--- config.mk ---
export PLATFORM = asap7
export DESIGN_NAME = diram_sweep_flat
export DESIGN_NICKNAME = d
export VERILOG_FILES = /design/src/rtl/diram_sweep_if.sv /design/src/rtl/diram_sweep.sv /design/src/flat_wrapper.sv
export SDC_FILE = /design/constraint.sdc
export NUM_CORES = 1
export LEC_CHECK = 0
export BUFFER_PORTS_ARGS = -buffer_cell BUFx2_ASAP7_75t_R
export CAP_MARGIN = 20
export CORE_MARGIN = 1.5
export CORE_UTILIZATION = 25
export CORNER = BC
export CTS_CLUSTER_DIAMETER = 30
export DETAILED_ROUTE_END_ITERATION = 10
export SLEW_MARGIN = 5
export SYNTH_ARGS = -nofsm -noshare
export SYNTH_HDL_FRONTEND = slang
export SYNTH_SLANG_ARGS = --single-unit
--- constraint.sdc ---
# times in ps, capacitances in fF
create_clock -name clk -period 376 [get_ports clk]
set_input_delay 56.4 -clock clk [delete_from_list [all_inputs] [get_ports clk]]
set_output_delay 56.4 -clock clk [all_outputs]
set_load 5 [all_outputs]
--- src/rtl/diram_sweep_if.sv ---
// Bus bundle for diram_sweep: write port, clear request, two read ports and status.
// master drives the table (rule loader / readers), slave is the RAM itself.
interface diram_sweep_if #(
    parameter int WIDTH = 6,
    parameter int AW    = 3
);
    logic [WIDTH-1:0] DIN;
    logic             W;
    logic [AW-1:0]    WADD;
    logic             CLR;
    logic [AW-1:0]    RADD_A;
    logic [AW-1:0]    RADD_B;
    logic [WIDTH-1:0] DOUT_A;
    logic [WIDTH-1:0] DOUT_B;
    logic             READY;
    logic             WERR;

    modport master (
        output DIN, W, WADD, CLR, RADD_A, RADD_B,
        input  DOUT_A, DOUT_B, READY, WERR
    );

    modport slave (
        input  DIN, W, WADD, CLR, RADD_A, RADD_B,
        output DOUT_A, DOUT_B, READY, WERR
    );
endinterface

--- src/rtl/diram_sweep.sv ---
// Dual-read, single-write register RAM with an init sweep after reset and on CLR.
// Define DIRAM_SWEEP_BYPASS_EN for write-first read ports; default is read-first.
module diram_sweep #(
    parameter int               WIDTH    = 6,
    parameter int               DEPTH    = 8,
    parameter int               AW       = $clog2(DEPTH),
    parameter logic [WIDTH-1:0] INIT_VAL = 6'b011111
) (
    input  logic         clk,
    input  logic         rst_n,
    diram_sweep_if.slave bus
);
    typedef enum logic {INIT, RUN} state_t;

    localparam logic [AW:0]   DEPTH_W = (AW+1)'(DEPTH);
    localparam logic [AW-1:0] LAST    = AW'(DEPTH - 1);

    state_t           state, state_nxt;
    logic [AW-1:0]    cnt, cnt_nxt;
    logic [WIDTH-1:0] mem [DEPTH];
    logic             mem_we;
    logic [AW-1:0]    mem_addr;
    logic [WIDTH-1:0] mem_data;
    logic             werr, werr_nxt;
    logic [WIDTH-1:0] dout_a, dout_b, dout_a_nxt, dout_b_nxt;
    logic [WIDTH-1:0] rd_a, rd_b;
    logic             wadd_ok, write_ok;

    assign wadd_ok  = ({1'b0, bus.WADD} < DEPTH_W);
    assign write_ok = (state == RUN) && bus.W && !bus.CLR && wadd_ok;

    // Out-of-range read addresses look like freshly initialised words.
    always_comb begin
        rd_a = INIT_VAL;
        rd_b = INIT_VAL;
        if ({1'b0, bus.RADD_A} < DEPTH_W) begin
            rd_a = mem[bus.RADD_A];
        end
        if ({1'b0, bus.RADD_B} < DEPTH_W) begin
            rd_b = mem[bus.RADD_B];
        end
`ifdef DIRAM_SWEEP_BYPASS_EN
        if (write_ok && bus.RADD_A == bus.WADD) begin
            rd_a = bus.DIN;
        end
        if (write_ok && bus.RADD_B == bus.WADD) begin
            rd_b = bus.DIN;
        end
`endif
    end

    always_comb begin
        state_nxt  = state;
        cnt_nxt    = cnt;
        mem_we     = 1'b0;
        mem_addr   = cnt;
        mem_data   = INIT_VAL;
        werr_nxt   = 1'b0;
        dout_a_nxt = INIT_VAL;
        dout_b_nxt = INIT_VAL;
        case (state)
            INIT: begin
                mem_we   = 1'b1;
                werr_nxt = bus.W;
                if (cnt == LAST) begin
                    state_nxt = RUN;
                    cnt_nxt   = '0;
                end else begin
                    cnt_nxt = cnt + AW'(1);
                end
            end
            RUN: begin
                // A write colliding with CLR is dropped and flagged like a bad address.
                werr_nxt   = bus.W && (bus.CLR || !wadd_ok);
                mem_we     = write_ok;
                mem_addr   = bus.WADD;
                mem_data   = bus.DIN;
                dout_a_nxt = rd_a;
                dout_b_nxt = rd_b;
                if (bus.CLR) begin
                    state_nxt = INIT;
                    cnt_nxt   = '0;
                end
            end
            default: begin
                state_nxt = INIT;
                cnt_nxt   = '0;
            end
        endcase
    end

    always_ff @(posedge clk or negedge rst_n) begin
        if (!rst_n) begin
            state  <= INIT;
            cnt    <= '0;
            werr   <= 1'b0;
            dout_a <= INIT_VAL;
            dout_b <= INIT_VAL;
        end else begin
            state  <= state_nxt;
            cnt    <= cnt_nxt;
            werr   <= werr_nxt;
            dout_a <= dout_a_nxt;
            dout_b <= dout_b_nxt;
        end
    end

    // Storage is deliberately unreset; the sweep rewrites every word instead.
    always_ff @(posedge clk) begin
        if (mem_we) begin
            mem[mem_addr] <= mem_data;
        end
    end

    assign bus.READY  = (state == RUN);
    assign bus.WERR   = werr;
    assign bus.DOUT_A = dout_a;
    assign bus.DOUT_B = dout_b;
endmodule

--- src/flat_wrapper.sv ---
// flat-port wrapper written by rule: the top's interface ports become plain ports
module diram_sweep_flat 
#(
    parameter int               WIDTH    = 6,
    parameter int               DEPTH    = 8,
    parameter int               AW       = $clog2(DEPTH),
    parameter logic [WIDTH-1:0] INIT_VAL = 6'b011111
)
  (clk, rst_n, bus_DIN, bus_W, bus_WADD, bus_CLR, bus_RADD_A, bus_RADD_B, bus_DOUT_A, bus_DOUT_B, bus_READY, bus_WERR);
  diram_sweep_if #(.WIDTH(WIDTH), .AW(AW)) bus_i ();
  input  logic clk;
  input  logic rst_n;
  input wire logic [$bits(bus_i.DIN)-1:0] bus_DIN;
  input wire logic [$bits(bus_i.W)-1:0] bus_W;
  input wire logic [$bits(bus_i.WADD)-1:0] bus_WADD;
  input wire logic [$bits(bus_i.CLR)-1:0] bus_CLR;
  input wire logic [$bits(bus_i.RADD_A)-1:0] bus_RADD_A;
  input wire logic [$bits(bus_i.RADD_B)-1:0] bus_RADD_B;
  output wire logic [$bits(bus_i.DOUT_A)-1:0] bus_DOUT_A;
  output wire logic [$bits(bus_i.DOUT_B)-1:0] bus_DOUT_B;
  output wire logic [$bits(bus_i.READY)-1:0] bus_READY;
  output wire logic [$bits(bus_i.WERR)-1:0] bus_WERR;
  assign bus_i.DIN = bus_DIN;
  assign bus_i.W = bus_W;
  assign bus_i.WADD = bus_WADD;
  assign bus_i.CLR = bus_CLR;
  assign bus_i.RADD_A = bus_RADD_A;
  assign bus_i.RADD_B = bus_RADD_B;
  assign bus_DOUT_A = bus_i.DOUT_A;
  assign bus_DOUT_B = bus_i.DOUT_B;
  assign bus_READY = bus_i.READY;
  assign bus_WERR = bus_i.WERR;
  diram_sweep #(.WIDTH(WIDTH), .DEPTH(DEPTH), .AW(AW), .INIT_VAL(INIT_VAL)) u_core (.clk(clk), .rst_n(rst_n), .bus(bus_i));
endmodule
==> results of run 1 <==
-- layout by cell type (no fill, tap or decap), types with 2 or more instances in the layout --
cell / Yosys / final
OR4x1: 22 / 22
AND3x1: 34 / 34
BUFx12: 0 / 2
AND2x2: 7 / 7
NAND2x2: 5 / 5
OA211x2: 44 / 44
OA21x2: 22 / 22
TIEHIx1: 1 / 17
AO32x2: 5 / 5
BUFx2: 8 / 34
AND3x2: 4 / 4
AOI21x1: 38 / 38
DFFASRHQNx1: 17 / 17
BUFx4f: 3 / 2
INVx1: 51 / 51
AO221x1: 2 / 2
OAI21x1: 4 / 4
NAND2x1: 48 / 48
INVx3: 1 / 2
NOR2x1: 12 / 12
AO21x1: 5 / 5
BUFx4: 0 / 9
DFFHQNx1: 48 / 48
-- cells in the mapped netlist (2+ instances only) --
cell and number:
INVx1 51, DFFHQNx1 48, NAND2x1 48, OA211x2 44, AOI21x1 38, AND3x1 34
OA21x2 22, OR4x1 22, DFFASRHQNx1 17, NOR2x1 12, BUFx2 8, BUFx6f 8
AND2x2 7, AO21x1 5, AO32x2 5, BUFx3 5, NAND2x2 5, AND3x2 4
OAI21x1 4, BUFx4f 3, AO221x1 2
-- per-stage QoR --
step           area, µm²  instances
6_report           57.98        550
5_1_grt            57.98        550
4_1_cts            57.98        550
3_5_place_dp       56.15        534
3_3_place_gp       56.15        534
2_1_floorplan      53.55        421
-- layer usage --
metal	vias up	GRT usage, %
M1	1460	-
M2	2015	10.41
M3	223	8.383
M4	29	0.9078
M5	0	1.569
M6	0	0
M7	-	0
-- power by group --
| group | total (W) | internal (W) | switching, W |
|---|---|---|---|
| clock network | 0.000206 | 0.000113 | 0.0000927 |
| registers | 0.000554 | 0.000443 | 0.000111 |
| logic | 0.000479 | 0.000200 | 0.000279 |
-- cell type report --
cell class	count	area [µm²]
clock buffer	15	1.764
tap	106	3.091
clock inverter	1	0.07290
tie	17	0.7436
fill	937	149.9
multi-input combinational	261	27.15
timing repair buffer	33	2.420
sequential	65	20.44
inverter	52	2.304
-- kinds of logic (layout without fill, tap and decap cells) --
kind of cell	count (synthesis)	after routing	synth area share (%)
AND/OR/NAND/NOR	136	136	24.08
buffers and inverters	78	101	9.876
other	1	17	0.08276
flip-flops	65	65	38.68
AO/OA/AOI/OAI	124	124	26.98
XOR/XNOR	1	1	0.3034
-- critical path: cells and delay by family (launching register included) --
kind / cells / cell delay, ps
flip-flops: 1 / 99
buffers and inverters: 2 / 54
-- worst min path at each step --
stage	to	startpoint	cells past startpoint	slack, ps
floorplan	u_core.bus.DOUT_A[0]	rst_n	0	31
global placement	u_core.mem[6][5]	u_core.mem[6][5]	1	36
detailed placement	u_core.mem[6][5]	u_core.mem[6][5]	1	36
CTS	u_core.bus.WERR	rst_n	1	17
global route	u_core.bus.WERR	rst_n	1	16
finish	u_core.cnt[0]	rst_n	1	18
-- registers in the layout, summed over array words and instances, names as in the netlist --
register	count
u_core.bus.DOUT_B	6
u_core.bus.WERR	1
u_core.bus.READY	1
u_core.cnt	3
u_core.bus.DOUT_A	6
u_core.mem	48
==> impl_results.md, run 1 <==
- Detail Route Antenna Nets: 0
- Leak: 33.74 nW
- First-pass GRT wire length: 1.711 mm
- Vias per std cell: 6.776
- Top cell type's share of synthesized area: 26.48%
- Ranking of synthesized cells by area: DFFHQNx1 (26%), DFFASRHQNx1 (12%), OA211x2 (9.7%)
- Post-CTS Setup Inserts: 0
- Crit path kind: flop to primary output
- Root Buffer Master: BUFx4
- Place WS: 121.7 ps
- Post-CTS sizing: 0
- Worst Tran Pin Value: 158.7 ps
- GRT Residual Overflow: 0
- Warnings from Yosys: 1
- Nets@finish: 458
- Fmax: 3856 MHz
- Mapped Cells: 405
- Arrival time at the worst endpoint: 203 ps
- Total number of H-tree levels: 3
- #FFs+latches synth: 65
- Overall Power: 0.001240 W
- Worst path required time: 320 ps
- Initial Util: 25.43%
- Routed length per instance: 2.013 µm
- # hold bufs at CTS: 0
- N_diodes: 0
- Num CTS Buffers: 9
- R2r setup slk: 120 ps
- TritonCTS Sinks: 65
- # DRC: 0
- Crit path to: bus_READY
- Status: finished, final reports clean
- Mean Syn Cell Area: 0.1305 µm²
- Hold crit path type: primary input to async pin
- Vias in the first global route: 3363
- Post-DP HPWL: 862.4 µm
- CP startpoint kind: flop
- Wire length on M4: 77 µm
- Post-Syn Area: 52.85 µm²
- Worst Setup End Kind: primary output
- P&R area growth vs syn: 9.711%
- # port buffers: 32
- Max Used Layer: M5
- CTS tree: done
- CP max stage cell: DFFASRHQNx1
- Clock buffer depth: 2
- Hold Slack: 17.64 ps
- Post-synthesis cell type count: 34
- CORE AREA: 207.9 µm²
- Vias: 3727
- Final Hold Fails: 0
- Die area: 307.6 µm²
- Num ports: 33
- Core Util, Final: 27.90%
- Top FF cell, synth: DFFHQNx1
- Drt initial violations: 110
- PnR worst setup slack: 116.6 ps
- Largest net degree at the start of global routing: 48
- Async SR Flop Fraction: 26.15%
- Clock Latency Late Sink: 46 ps
- Setup-failing EPs final: 0
- Worst flop-to-flop path startpoint: u_core.bus.READY
- Count of final max-slew check failures: 0
- Placer Congestion: 0.5597
- Max FO, Critical Path: 26
- Share of cells above drive strength 1: 31.98%
- R2R depth: 4
- Worst-path clk slew: 15 ps
- Pre-Repair DR Iteration Count: 4
- Crit path from: u_core.bus.READY
- Setup total negative slack: 0 ps
- CP max stage delay: 99 ps
- Worst rel slew slack: 50.41%
- Crit path cell chain: INVx3 > BUFx2
- Worst IR Drop VDD: 3357 µV
- Fin crit period: 259.4 ps
- RSZ-0062 raised after global routing: false
- MaxCap Viol Count: 0
- Pwr Density: 21380 mW/mm²
- Clk_skew: 2.973 ps
- Tcrit/Tclk final: 68.98%
- Chip Height: 17.54 µm
- GR Util All Layers: 4.364%
- WL final: 1.107 mm
- Seq/Total Area, Yosys: 38.68%
- Row cnt: 53
- Capturing point of the worst reg2reg path: u_core.mem[2][5]
- M3 Wirelength: 519 µm
- Yosys top cell by area: DFFHQNx1
- Die Wd: 17.54 µm
- Routed M2 length: 474 µm
No activity file was read; power rests on OpenSTA's default activity.
==> inputs of run 2 (changes only) <==
- ABC_AREA: default -> 1
- clock period: 376 -> 230 ps (I/O delays scaled with it)
==> run 2 against run 1 <==
  * Clock skew fell by 0.58 ps
  * Critical path depth rose by 5
  * First-iteration DRC count fell by 34%
  * Cell area rose by 30%
  * Global-route usage rose by 0.25 points
  * Flip-flop and latch count did not move
  * Critical path type is now flop to flop
  * Sequential power rose by 59%
  * Register-to-register slack got worse by 110 ps
  * Non-clock buffer count rose by 16
==> impl_results.md, run 2 <==
- Ranking of synthesized cells by area: DFFHQNx1 (20%), AOI21x1 (12%), DFFASRHQNx1 (9.2%)
- N_diodes: 0
- Arrival time at the worst endpoint: 257 ps
- Total number of H-tree levels: 3
- Post-DP HPWL: 1.083 mm
- P&R area growth vs syn: 7.947%
- Mapped Cells: 525
- Worst path required time: 269 ps
- Setup total negative slack: 0 ps
- Crit path kind: flop to flop
- CP max stage cell: DFFASRHQNx1
- Chip Height: 19.72 µm
- Clock buffer depth: 2
- Die area: 388.9 µm²
- Crit path cell chain: BUFx6f > INVx3 > OAI21x1 > OAI21x1 > BUFx6f > NOR3x2 > NOR2x2
- Register Area: 20.44 µm²
- Final Hold Fails: 0
- Vias in the first global route: 3959
- Mean Syn Cell Area: 0.1331 µm²
- Status: finished, final reports clean
- Yosys top cell by area: DFFHQNx1
- Root Buffer Master: BUFx4
- Area occupied by multi-input gates: 41.57 µm²
- Register name with the most flops: u_core.mem
- Worst IR Drop VDD: 17340 µV
- #FFs+latches synth: 65
- Routed length per instance: 2.087 µm
- Worst rel slew slack: 70.67%
- Detail Route Antenna Nets: 0
- Most common cell after layout, fill and taps aside: AOI21x1
- Worst Tran Pin Value: 93.85 ps
- Clk_skew: 2.390 ps
- Vias per std cell: 6.237
- First-pass GRT wire length: 2.228 mm
- MaxCap Viol Count: 0
- Nets@finish: 580
- Vias: 4285
- Fmax: 4572 MHz
- Placer Congestion: 0.5507
- CORE AREA: 274.8 µm²
- Initial Util: 25.43%
- TritonCTS Sinks: 65
- Hold crit path type: primary input to flop
- Count of final max-slew check failures: 0
- Num ports: 33
- # DRC: 0
- # port buffers: 32
- RSZ-0062 raised after global routing: false
- Largest net degree at the start of global routing: 31
- Leak: 37.58 nW
- Post-synth top cells: AOI21x1 (74), INVx1 (72), NOR2x1 (64)
- Die Wd: 19.72 µm
- Filler instances: 1234
- Num CTS Buffers: 9
- Pwr Density: 41890 mW/mm²
- Worst-path clk slew: 15 ps
- Design Area, Final: 75.45 µm²
- Pre-Repair DR Iteration Count: 4
- CP startpoint kind: flop
- Largest register FFs: 48
- Tcrit/Tclk final: 95.11%
- CP max stage delay: 43 ps
- Post-synthesis cell type count: 27
- Async SR Flop Fraction: 26.15%
- Worst Setup End Kind: flop
- Fin crit period: 218.7 ps
- Most frequent cells in the layout: AOI21x1 (74), INVx1 (72), NOR2x1 (64)
- Max FO, Critical Path: 29
- Seq/Total Area, Yosys: 29.24%
- GRT Residual Overflow: 0
- Post-DP Area: 73.79 µm²
- GR Util All Layers: 4.616%
- Row cnt: 61
- Drt initial violations: 73
- Share of cells above drive strength 1: 26.37%
- Clock Latency Late Sink: 46 ps
- Top cell type's share of synthesized area: 20.03%
- WL final: 1.434 mm
- Top-count cell post-synth: AOI21x1
- Warnings from Yosys: 1
- Post-Syn Area: 69.90 µm²
- CTS tree: done
- Post-CTS Setup Inserts: 0
- Setup-failing EPs final: 0
- Top FF cell, synth: DFFHQNx1
- Core Util, Final: 27.46%
run 2: path summary, 6_finish.rpt:
check	startpoint	endpoint	slack [ps]	depth (start not counted)
max	u_core.bus.READY	u_core.mem[2][4]	11	7
min	bus_W	u_core.bus.WERR	4	3
max reg2reg	u_core.bus.READY	u_core.mem[2][4]	11	7
min reg2reg	u_core.mem[0][2]	u_core.mem[0][2]	45	3
max in group asynchronous	rst_n	u_core.bus.DOUT_B[4]	183	2
min in group asynchronous	rst_n	u_core.bus.WERR	6	2
run 2: critical path: cells and delay by family (launching register included):
family                 cells  cell delay (ps)
AOI/OAI and AO/OA          2               31
and+or+nand+nor            2               32
DFF                        1               43
buffers and inverters      3               77
run 2: per-stage QoR:
stage	cells	total power (W)	setup WS [ps]	hold slack [ps]
after floorplan	541	0.002783	36.74	8.708
after global placement	671	0.002874	18.62	44.28
after detailed placement	671	0.002881	16.53	44.65
after CTS	687	0.003182	19.89	2.559
after global routing	687	0.003280	6.558	2.196
final	687	0.003161	11.26	3.894
run 2: area by class of cell:
type / instances / share of cell area, %
Clock buffer: 15 / 2.106
Inverter: 74 / 4.348
Multi-Input combinational cell: 345 / 55.09
Sequential cell: 65 / 27.09
Tap cell: 122 / 4.715
Tie cell: 17 / 0.9855
Timing Repair Buffer: 49 / 5.662
run 2: routing by layer:
metal  track usage, %  up-vias  wire length, µm
M1                  -     1714                -
M2              11.03     2397              625
M3              9.031      139              699
M4             0.8406       35               62
M5              1.585        0               46
M6                  0        0                0
M7                  0        -                0
run 2: what timing repair did:
action                    in CTS  in global routing
hold endpoints to repair       7                  0
hold buffers                   1                  0
resized for setup              0                  0
run 2: kinds of logic after synthesis:
group,share of synthesized area [%]
AOI/OAI and AO/OA,26.43
buffers and inverters,11.22
DFF,29.24
other,0.06258
and+or+nand+nor,33.04
run 2: where the power goes:
group / switching (W) / internal [W] / total [W]
combinational: 0.00142 / 0.000549 / 0.00197
sequential: 0.000130 / 0.000749 / 0.000879
clock: 0.000151 / 0.000159 / 0.000310
